==> src/rtl/seq_mul_if.sv <==
// Start/busy/done handshake and operand/product bus for seq_mul_ctrl.
interface seq_mul_if #(
    parameter int A_W = 3
);
    logic           start;
    logic [A_W-1:0] a;
    logic [3:0]     b;
    logic           busy;
    logic           done;
    logic [A_W+3:0] p;

    modport master (output start, a, b, input busy, done, p);
    modport slave  (input start, a, b, output busy, done, p);
endinterface

==> src/rtl/seq_mul_ctrl.sv <==
// Shift-add multiplier sharing one 4-bit ripple adder, one partial product per clock.
// Optional SEQ_MUL_EARLY_TERM_EN: finish as soon as the unconsumed multiplier bits are zero.
module ripple_carry_4_bit_adder (
    input  logic [3:0] x_i,
    input  logic [3:0] y_i,
    input  logic       ci_i,
    output logic [3:0] s_o,
    output logic       co_o
);
    always_comb begin
        logic [4:0] c;
        c    = '0;
        c[0] = ci_i;
        s_o  = '0;
        for (int i = 0; i < 4; i++) begin
            s_o[i]   = x_i[i] ^ y_i[i] ^ c[i];
            c[i + 1] = (x_i[i] & y_i[i]) | (c[i] & (x_i[i] ^ y_i[i]));
        end
        co_o = c[4];
    end
endmodule

module seq_mul_ctrl #(
    parameter int A_W = 3
) (
    input  logic     clk,
    input  logic     rst,
    seq_mul_if.slave bus
);
    localparam int CW = (A_W > 1) ? $clog2(A_W) : 1;

    typedef enum logic [1:0] {IDLE, CALC, DONE} state_t;

    state_t         state_q, state_d;
    logic [3:0]     breg_q, breg_d;
    logic [3:0]     hi_q, hi_d;
    logic [A_W-1:0] lo_q, lo_d;
    logic [CW-1:0]  cnt_q, cnt_d;
    logic [A_W+3:0] p_q, p_d;

    logic [3:0]     sum;
    logic           co;
    logic [A_W+4:0] ext;
    logic [A_W+3:0] acc;
    logic [A_W+3:0] res;
    logic           last;

    ripple_carry_4_bit_adder u_add (
        .x_i  (hi_q),
        .y_i  (breg_q),
        .ci_i (1'b0),
        .s_o  (sum),
        .co_o (co)
    );

    // Carry is kept in the top bit, so the shifted window never overflows.
    always_comb begin
        ext = lo_q[0] ? {co, sum, lo_q} : {1'b0, hi_q, lo_q};
        acc = ext[A_W+4:1];
    end

`ifdef SEQ_MUL_EARLY_TERM_EN
    logic rest;
    always_comb begin
        rest = 1'b0;
        for (int j = 1; j < A_W; j++) begin
            if (j <= A_W - 1 - int'(cnt_q)) rest = rest | lo_q[j];
        end
        last = (int'(cnt_q) == A_W - 1) || !rest;
        res  = acc >> (A_W - 1 - int'(cnt_q));
    end
`else
    assign last = (int'(cnt_q) == A_W - 1);
    assign res  = acc;
`endif

    always_comb begin
        state_d = state_q;
        breg_d  = breg_q;
        hi_d    = hi_q;
        lo_d    = lo_q;
        cnt_d   = cnt_q;
        p_d     = p_q;
        unique case (state_q)
            IDLE: begin
                if (bus.start) begin
                    state_d = CALC;
                    breg_d  = bus.b;
                    hi_d    = '0;
                    lo_d    = bus.a;
                    cnt_d   = '0;
                end
            end
            CALC: begin
                {hi_d, lo_d} = acc;
                cnt_d        = cnt_q + CW'(1);
                if (last) begin
                    p_d     = res;
                    state_d = DONE;
                end
            end
            DONE:    state_d = IDLE;
            default: state_d = IDLE;
        endcase
    end

    always_ff @(posedge clk or posedge rst) begin
        if (rst) begin
            state_q <= IDLE;
            breg_q  <= '0;
            hi_q    <= '0;
            lo_q    <= '0;
            cnt_q   <= '0;
            p_q     <= '0;
        end else begin
            state_q <= state_d;
            breg_q  <= breg_d;
            hi_q    <= hi_d;
            lo_q    <= lo_d;
            cnt_q   <= cnt_d;
            p_q     <= p_d;
        end
    end

    assign bus.busy = (state_q == CALC);
    assign bus.done = (state_q == DONE);
    assign bus.p    = p_q;
endmodule
==> src/flat_wrapper.sv <==
// flat-port wrapper written by rule: the top's interface ports become plain ports
module seq_mul_ctrl_flat 
#(
    parameter int A_W = 3
)
  (clk, rst, bus_start, bus_a, bus_b, bus_busy, bus_done, bus_p);
  seq_mul_if #(.A_W(A_W)) bus_i ();
  input  logic clk;
  input  logic rst;
  input wire logic [$bits(bus_i.start)-1:0] bus_start;
  input wire logic [$bits(bus_i.a)-1:0] bus_a;
  input wire logic [$bits(bus_i.b)-1:0] bus_b;
  output wire logic [$bits(bus_i.busy)-1:0] bus_busy;
  output wire logic [$bits(bus_i.done)-1:0] bus_done;
  output wire logic [$bits(bus_i.p)-1:0] bus_p;
  assign bus_i.start = bus_start;
  assign bus_i.a = bus_a;
  assign bus_i.b = bus_b;
  assign bus_busy = bus_i.busy;
  assign bus_done = bus_i.done;
  assign bus_p = bus_i.p;
  seq_mul_ctrl #(.A_W(A_W)) u_core (.clk(clk), .rst(rst), .bus(bus_i));
endmodule
==> config.mk <==
export PLATFORM = ihp-sg13g2
export DESIGN_NAME = seq_mul_ctrl_flat
export DESIGN_NICKNAME = d
export VERILOG_FILES = /design/src/rtl/seq_mul_if.sv /design/src/rtl/seq_mul_ctrl.sv /design/src/flat_wrapper.sv
export SDC_FILE = /design/constraint.sdc
export NUM_CORES = 1
export LEC_CHECK = 0
export BUFFER_PORTS_ARGS = -buffer_cell sg13g2_buf_2
export CELL_PAD_IN_SITES_DETAIL_PLACEMENT = 0
export CELL_PAD_IN_SITES_GLOBAL_PLACEMENT = 1
export CORE_MARGIN = 20
export CORE_UTILIZATION = 45
export CTS_BUF_LIST = sg13g2_buf_16
export CTS_CLUSTER_DIAMETER = 40
export DETAILED_ROUTE_END_ITERATION = 8
export PLACE_DENSITY_LB_ADDON = 0.1
export SETUP_SLACK_MARGIN = 0.4
export SYNTH_ARGS = -nofsm -noshare
export SYNTH_HDL_FRONTEND = slang
export SYNTH_SLANG_ARGS = --single-unit
==> constraint.sdc <==
create_clock -name clk -period 1.9 [get_ports clk]
set_input_delay 0.19 -clock clk [delete_from_list [all_inputs] [get_ports clk]]
set_output_delay 0.19 -clock clk [all_outputs]
set_load 0.02 [all_outputs]
* Word level (Yosys, flattened, before mapping)
Cells that the tools add are included.
** Storage, ports and cells
- Word-level logic and storage cells :: 45
- Output and inout port bits :: 9
- Bits in registers :: 22
** Operators by class
- Bitwise logic cells :: 17
- Reductions and logical operators :: 6
- Add/subtract/negate cells :: 1
- Multiplexer cells :: 10
- Equality and inequality tests :: 5
** Operator list (count)
- 2-to-1 mux 8 bit :: 1
- case mux 2 bit (2 select lines) :: 2
- case mux 4 bit (2 select lines) :: 1
- AND reduction 2 bit :: 4
- bitwise AND 1 bit :: 7
- XOR 1 bit :: 7
- 2-to-1 mux 2 bit :: 3
- case mux 3 bit (2 select lines) :: 1
- equality test 2 bit (second input constant) :: 2
- 2-to-1 mux 4 bit :: 1
- 2-to-1 mux 3 bit :: 1
- OR 1 bit :: 3
- adder 2 x 1 -> 2 bit (second input constant) :: 1
- equality test 2 x 1 -> 1 bit (second input constant) :: 1
- logical NOT 2 bit :: 1
- != test 2 x 1 -> 1 bit (second input constant) :: 1
- != test 2 bit (second input constant) :: 1
- nonzero test 2 bit :: 1

* Depth between registers and ports, before layout
Gate-level depths: netlist of the first run.
- Depth in word-level cells :: 9
- Depth in mapped cells :: 8
- Depth with buffers taken out :: 7

* Cells and area by module
From an unflattened synthesis of the first run, not the netlist that was laid out.
** Second synthesis, totals
- Cell total of the unflattened synthesis :: 99
- Area total of the unflattened synthesis :: 1997.4 um2
** Modules (own cells, without submodules)
- seq_mul_ctrl :: cells each 77, area each 1757.9 um2, times used 1
- ripple_carry_4_bit_adder :: cells each 22, area each 239.5 um2, times used 1

* Worst setup path before layout of the first run
OpenSTA, ideal clock, no wires.
- Kind :: flip-flop to flip-flop
- Start :: reg u_core.state_q[1]
- End :: reg u_core.p_q[0], in the netlist u_core.bus.p[0]
- Setup time :: 122 ps
- Path slack :: 967 ps
- Stages on the path, launching flop included :: 8
- Required time :: 1778 ps
- Data arrival time :: 811 ps
- Cells stage by stage :: dfrbpq_1 > inv_1 > nand2_2 > inv_4 > and2_1 > buf_8 > buf_8 > mux2_1
** Between the ends
- Longest elaborated chain between the ends :: 2
** RTL lines
- from (decl) :: line seq_mul_ctrl.sv:34 : state_t state_q, state_d;
- from (signal assigned) :: line seq_mul_ctrl.sv:116 : state_q <= state_d;
- equality test 2 x 1 -> 1 bit
- named net bus_busy :: line flat_wrapper.sv:13 : output wire logic [$bits(bus_i.busy)-1:0] bus_busy;
- AND reduction 2 bit (no line)
- to (signal assigned) :: line seq_mul_ctrl.sv:121 : p_q <= p_d;
- to (decl) :: line seq_mul_ctrl.sv:39 : logic [A_W+3:0] p_q, p_d;
The timed path passes the listed nets, and every way through them passes these cells.
A chain may end at the register's enable or synchronous reset.

* Worst setup path in the final report of the first run
- Start :: reg u_core.state_q[0]
- End :: reg u_core.p_q[1], in the netlist u_core.bus.p[1]
** Between the ends
- Longest elaborated chain between the ends :: 2
** RTL lines
- equality test 2 x 1 -> 1 bit :: line seq_mul_ctrl.sv:84 : unique case (state_q)
- AND reduction 2 bit (no line)
Every way passes these cells.

==> results of run 1 <==
-- worst register-to-register path, stage delays in order (launching register included) --
cell      delay [ps]
dfrbpq_1         210
buf_1            140
nand2_2          150
inv_4             60
and2_1           160
buf_1            190
mux2_1           200
-- Yosys cell counts, drive strengths merged (3+ instances only) --
cell    number
buf          4
inv          5
nand2       17
nand3        3
mux2         5
a22oi        3
a21oi        7
nor2         9
o21ai       15
xor2         3
dfrbpq      22
nor2b        4
-- area by class of cell --
type | instances | area share (%)
inverter | 5 | 1.40
clock buffer | 5 | 9.69
clock inverter | 2 | 0.465
multi-input combinational | 81 | 33.6
timing repair buffer | 24 | 8.84
sequential | 22 | 46.0
-- worst paths after layout --
check	to	startpoint	depth (start not counted)
max in group asynchronous	u_core.hi_q[2]	rst	4
worst max register to register	u_core.bus.p[1]	u_core.state_q[0]	6
min in group asynchronous	u_core.bus.p[1]	rst	2
worst max-delay path	u_core.bus.p[1]	u_core.state_q[0]	6
worst min register to register	u_core.bus.p[6]	u_core.bus.p[6]	2
worst min-delay path	u_core.breg_q[2]	bus_b[2]	3
-- cell families (layout without fill, tap and decap cells) --
kind of cell / Yosys count / after routing
flip-flops: 22 / 22
AND/OR/NAND/NOR: 45 / 45
buffers and inverters: 9 / 36
XOR/XNOR: 4 / 4
AO/OA/AOI/OAI: 27 / 27
multiplexers: 5 / 5
-- layout by cell type (no fill, tap or decap) --
cell type	netlist	routed
o21ai_1	15	15
buf_1	0	6
inv_4	1	1
xor2_1	3	3
nor3_1	2	2
a22oi_1	3	3
nand3_1	3	3
nand4_1	2	2
dfrbpq_1	22	22
a21o_1	2	2
nand2_1	16	16
nor2b_1	4	4
nand3b_1	1	1
nand2_2	1	1
buf_16	0	5
and2_1	1	1
nand2b_1	2	2
a21oi_1	7	7
inv_1	4	6
nor2_1	9	9
xnor2_1	1	1
and3_1	2	2
buf_2	0	18
or2_1	2	2
mux2_1	5	5
-- stage by stage --
step	cell area (um2)	instances	setup WS, ps
floorplan	1980	112	967
global placement	2100	132	745
detailed placement	2100	132	678
CTS	2340	139	676
global route	2340	139	571
finish	2340	139	681
-- state kept, by name, summed over array words and instances (netlist names) --
signal          flops
u_core.bus.p        7
u_core.breg_q       4
u_core.hi_q         4
u_core.lo_q         3
u_core.cnt_q        2
u_core.state_q      2
-- power by group through the flow --
stage	clock, mW	combinational [mW]	sequential [mW]
floorplan	0	0.399	1.00
global route	0.550	0.576	1.01
finish	0.526	0.511	0.992
CTS	0.532	0.517	0.997
global placement	0	0.507	0.999
detailed placement	0	0.514	1.00
-- layer usage --
metal | vias to the layer above | track usage [%] | wire length (um)
Metal5 | - | 0 | 0
Metal3 | 6 | 7.04 | 1460
Metal2 | 367 | 11.1 | 1720
Metal1 | 456 | - | -
Metal4 | 0 | 0 | 31
==> metrics.cfg, run 1 <==
[status]
status=finished, final reports clean

[timing]
relSlewSlack_pct=83.1
hold_viol=0
setup_viol=0
min_period_over_period_pct=64.2
slew_viol_final=0
finClkSkew_ps=0.815
drv_fanout=0
worst_pin_slew_ps=423
worst_hold_slack_ps=220
max_clock_freq_mhz=820
rsz0062_at_grt=false
setup_tns_ps=0
min_period_ps=1220

[power_and_ir_drop]
swShare_pct=26.2
power-per-cell-area_nw_per_um2=867
peakVddDrop_v=0.00738
pwr-share-clk_pct=25.9
power_switching_mw=0.531
p_comb_share_pct=25.2
total_power_mw=2.03
pwr-share-seq_pct=48.9
leakage_nw=118
intPower_mw=1.50

[placed_design]
place_hpwl_um=2550
globalplace.congestion=0.482
port_buffers=18

[detailed_routing]
via_per_inst=5.96
post_drt_wl_per_cell_um=23.1
drt-pass1-iter-count=4
vias=829
wl_um=3210
drc_errors=0
dr.first_iter.drc_count=25
ant_nets=0

[global_route]
overflow=0
antenna_found_initial=0
grt_usage_pct=4.40
grt_first_pass_wirelength_um=5240
grt_pass1_vias=874
grt_max_degree=9

[floorplan]
rows=16
dieArea_um2=11300
fp.dieW_um=106
nWellTaps=0
io_pins=19
start_util_pct=49.8
core_area_um2=3980
fp.dieH_um=106

[worst_setup_path]
slowest_stage=dfrbpq_1
crit_chain=buf_1, nand2_2, inv_4, and2_1, buf_1, mux2_1
critPathLaunchType=flip-flop
worstSetupPathType=flip-flop to flip-flop
cpMostUsedCell=buf_1
crit_buf_inv=3
cp_max_fo=8
critPathCaptureType=flip-flop
crit_required_ps=1910
cp_data_arrival_time_ps=1230
regToRegSetupSlack_ps=680
max_stage_delay_ps=210
path_delay_family=buffers and inverters

[min_path]
worstHoldPathType=input pin to flip-flop

[logic_synthesis]
ys_types=24
ys_ff_latch=22
synth_comb_area_leader=simple AND/OR/NAND/NOR gates
syn_avg_cell_area_um2=17.7
syn_inst=112
synth_largest_area_cell=dfrbpq_1
syn_area_um2=1980
synth_top_area_share_pct=54.4
synth_compound_area_share_pct=13.0
synth_mux_area_share_pct=4.58
synth-simple-area-share_pct=19.1
synth-xor-area-share_pct=2.93
syn_nets=122
synth_ff_type=dfrbpq_1
yosysWarningCount=1
synth.yosys.seq_area_share_pct=54.4
yosys-top-cells-area=dfrbpq_1 (54%), o21ai_1 (6.9%), nand2_1 (5.9%), mux2_1 (4.6%), buf_8 (3.6%)

[clocking]
clock_path_buffers=2
root_buffer=buf_16
post_cts_resize_count=0
path_clk_slew_ps=20
h-tree-depth=2
clock_sinks=22
post-cts-setup-buffer-count=0
cts_tree=done
cts_buffers=5
clkLatencyLatePin_ps=130
hold_buffers=0

[final_layout]
drive_gt1_share_pct=18.0
diodes=0
final_core_util_pct=58.9
multi_input_area_um2=786
ff_latch_area_um2=1080
nFillCells=214
fin_nets=149
syn_to_final_growth_pct=18.1

[flow_run]
maxCapViolations=0

Power figures use the tool's default switching activity.
==> inputs of run 2 (changes only) <==
ABC_AREA = 1   (was not set)
CORE_UTILIZATION = 39   (was 45)
clock period = 1.07 ns   (was 1.9 ns; I/O delays follow)
==> run 2 against run 1 <==
  * Register-to-register slack got worse by 510 ps
  * Count of clock-buffer cells in the layout unchanged
  * Synthesized cell count rose by 2.7%
  * Core utilization up 0.42 points
==> metrics.cfg, run 2 <==
[floorplan]
core_area_um2=4470  ; +12%
fp.dieH_um=110  ; +3.4%
io_pins=19  ; unchanged
rows=17  ; +1
nWellTaps=0  ; unchanged
start_util_pct=42.7  ; -7.1 points
dieArea_um2=12100  ; +7.0%
fp.dieW_um=110  ; +3.4%

[worst_setup_path]
regToRegSetupSlack_ps=170  ; -510 ps
worstReg2RegStart=u_core.breg_q[1]
max_stage_delay_ps=190  ; -20 ps
crit_required_ps=1080  ; -830 ps
reg2reg_to=u_core.bus.p[6]
critPathLaunchType=flip-flop
crit_chain=nor2_2, o21ai_1, nand2_2, nand2_2, nand2_2, o21ai_1, nand3_1, nand2_1
path_delay_family=simple AND/OR/NAND/NOR gates
reg2regPathDepth=8  ; +2
worstSetupPathType=flip-flop to flip-flop
cp_data_arrival_time_ps=910  ; -320 ps
slowest_stage=dfrbpq_2
crit_buf_inv=0  ; -3
cp_max_fo=3  ; -5
cpMostUsedCell=nand2_2
critPathCaptureType=flip-flop

[final_layout]
layout_common_cells=nand2_1 (22), buf_2 (19), buf_1 (17)
final_common_cell=nand2_1
final_core_util_pct=59.3  ; +0.42 points
final_cell_area_um2=2650  ; +13%
fin_cells=162  ; +17%
multi_input_area_um2=735  ; -6.5%
drive_gt1_share_pct=34.6  ; +17 points
fin_nets=172  ; +15%
ff_latch_area_um2=1090  ; +1.0%
diodes=0  ; unchanged
largest_reg_flops=7  ; unchanged
syn_to_final_growth_pct=38.7
nFillCells=237  ; +11%

[logic_synthesis]
ys_types=19  ; -21%
synth_largest_area_cell=dfrbpq_1
synth_most_common_cell=nand2_1
yosysWarningCount=1  ; unchanged
yosys-top-cells-area=dfrbpq_1 (56%), nand2_1 (9.1%), o21ai_1 (6.6%), nand3_1 (3.3%), inv_1 (3.1%)
synth_ff_type=dfrbpq_1
syn_area_um2=1910  ; -3.6%
syn_inst=115  ; +2.7%
synth.yosys.seq_area_share_pct=56.4  ; +2.0 points
synth_common_cells=nand2_1 (24), dfrbpq_1 (22), o21ai_1 (14)
ys_ff_latch=22  ; unchanged
synth_top_area_share_pct=56.4  ; +2.0 points
syn_nets=125  ; +2.5%
syn_avg_cell_area_um2=16.6  ; -6.1%

[timing]
worst_pin_slew_ps=237  ; -186 ps
slew_viol_final=0  ; unchanged
max_clock_freq_mhz=1110  ; +36%
setup_tns_ps=0  ; unchanged
min_period_over_period_pct=83.9  ; +20 points
relSlewSlack_pct=90.5  ; +7.4 points
min_period_ps=897  ; -322 ps
finClkSkew_ps=0.989  ; +0.175 ps
hold_viol=0  ; unchanged
setup_viol=0  ; unchanged
fin_ws_ps=173  ; -508 ps
rsz0062_at_grt=true
drv_fanout=0  ; unchanged

[placed_design]
post-place-ws_ps=156  ; -522 ps
dpl.cell_count=138  ; +4.5%
port_buffers=18  ; unchanged
globalplace.congestion=0.484  ; +0.33%
place_hpwl_um=2580  ; +1.4%
placed_cell_area_um2=2110  ; +0.17%

[clocking]
path_clk_slew_ps=20  ; about the same
clkLatencyLatePin_ps=130  ; about the same
clock_path_buffers=2  ; unchanged
cts_tree=done
root_buffer=buf_16
h-tree-depth=2  ; unchanged
hold_buffers=0  ; unchanged
cts_buffers=5  ; unchanged
clock_sinks=22  ; unchanged

[power_and_ir_drop]
power-per-cell-area_nw_per_um2=1630  ; +88%
leakage_nw=136  ; +15%
peakVddDrop_v=0.00880  ; +19%

[global_route]
overflow=0  ; unchanged
antenna_found_initial=0  ; unchanged
grt_max_degree=9  ; unchanged
grt_usage_pct=4.38  ; -0.026 points
grt_first_pass_wirelength_um=5770  ; +10%
grt_pass1_vias=944  ; +8.0%

[detailed_routing]
wl_metal2_um=2040  ; +19%
drt-pass1-iter-count=4  ; unchanged
via_per_inst=5.48  ; -8.2%
drc_errors=0  ; unchanged
dr_wl_metal3_um=1540  ; +5.9%
vias=887  ; +7.0%
wl_um=3700  ; +15%
dr.first_iter.drc_count=59  ; +140%
post_drt_wl_per_cell_um=22.8  ; -1.0%
wl_metal4_um=112  ; +260%
ant_nets=0  ; unchanged

[min_path]
hold_path_end=u_core.breg_q[3]
min_from=bus_b[3]
worstHoldPathType=input pin to flip-flop
holdPathStages=3  ; unchanged

[status]
status=finished, final reports clean

[flow_run]
maxCapViolations=0  ; unchanged

[run 2: changes by cell type in the layout (fill, tap and decap cells not counted), sizes merged, moves of 3 or more]
| cell | change |
|---|---|
| nand2 | +11 |
| a21oi | -3 |
| buf | +20 |
| nand3 | +4 |
| nor2b | -3 |
| inv | +8 |
[run 2: repair_timing]
action                     in CTS  in global routing
pin swaps                      10                 10
setup endpoints to repair      23                 24
resized for setup              24                  6
setup buffers                  12                  5
[run 2: worst register-to-register path: stages (launching register included)]
cell and delay, ps:
dfrbpq_2 190, nor2_2 40, o21ai_1 160, nand2_2 90, nand2_2 50, nand2_2 40, o21ai_1 70, nand3_1 90
nand2_1 50
[run 2: worst max-delay path by stage]
stage | startpoint | endpoint | slack [ps] | cells after the start
final | u_core.breg_q[1] | u_core.bus.p[6] | 170 | 8
after global routing | u_core.breg_q[1] | u_core.bus.p[6] | 90 | 8
after CTS | u_core.hi_q[0] | u_core.bus.p[6] | 170 | 8
after detailed placement | u_core.hi_q[1] | u_core.hi_q[3] | 160 | 8
after global placement | u_core.hi_q[1] | u_core.hi_q[3] | 160 | 8
after floorplan | u_core.breg_q[0] | u_core.hi_q[3] | 250 | 8
[run 2: layout make-up]
| class | instances | area share (%) |
|---|---|---|
| Multi-Input combinational cell | 76 | 27.7 |
| Clock buffer | 5 | 8.56 |
| Inverter | 13 | 3.49 |
| Sequential cell | 22 | 41.1 |
| Clock inverter | 2 | 0.411 |
| Timing Repair Buffer | 44 | 18.8 |
[run 2: cells by family (layout without fill, tap and decap cells)]
group | Yosys count | count (layout) | synth area share (%)
AND/OR/NAND/NOR | 47 | 47 | 20.1
buffers and inverters | 17 | 64 | 6.55
XOR/XNOR | 5 | 5 | 3.80
flip-flops | 22 | 22 | 56.4
AO/OA/AOI/OAI | 21 | 21 | 10.3
multiplexers | 3 | 3 | 2.85
[run 2: power by group]
group	internal, mW	switching (mW)	total (mW)
clock	0.685	0.260	0.945
sequential	1.66	0.165	1.83
combinational	0.781	0.768	1.55
[run 2: metal layers]
metal   global-route usage [%]  up-vias  part of all wire [%]
Metal5                       0        -                     0
Metal4                       0        0                   3.0
Metal3                    6.82       13                    42
Metal2                    11.3      389                    55
Metal1                       -      485                     -
[run 2: metrics by stage]
stage / hold WS, ps / power (mW)
2_1_floorplan: 218 / 2.61
3_3_place_gp: 278 / 2.91
3_5_place_dp: 282 / 2.92
4_1_cts: 143 / 4.23
5_1_grt: 143 / 4.56
6_report: 144 / 4.32
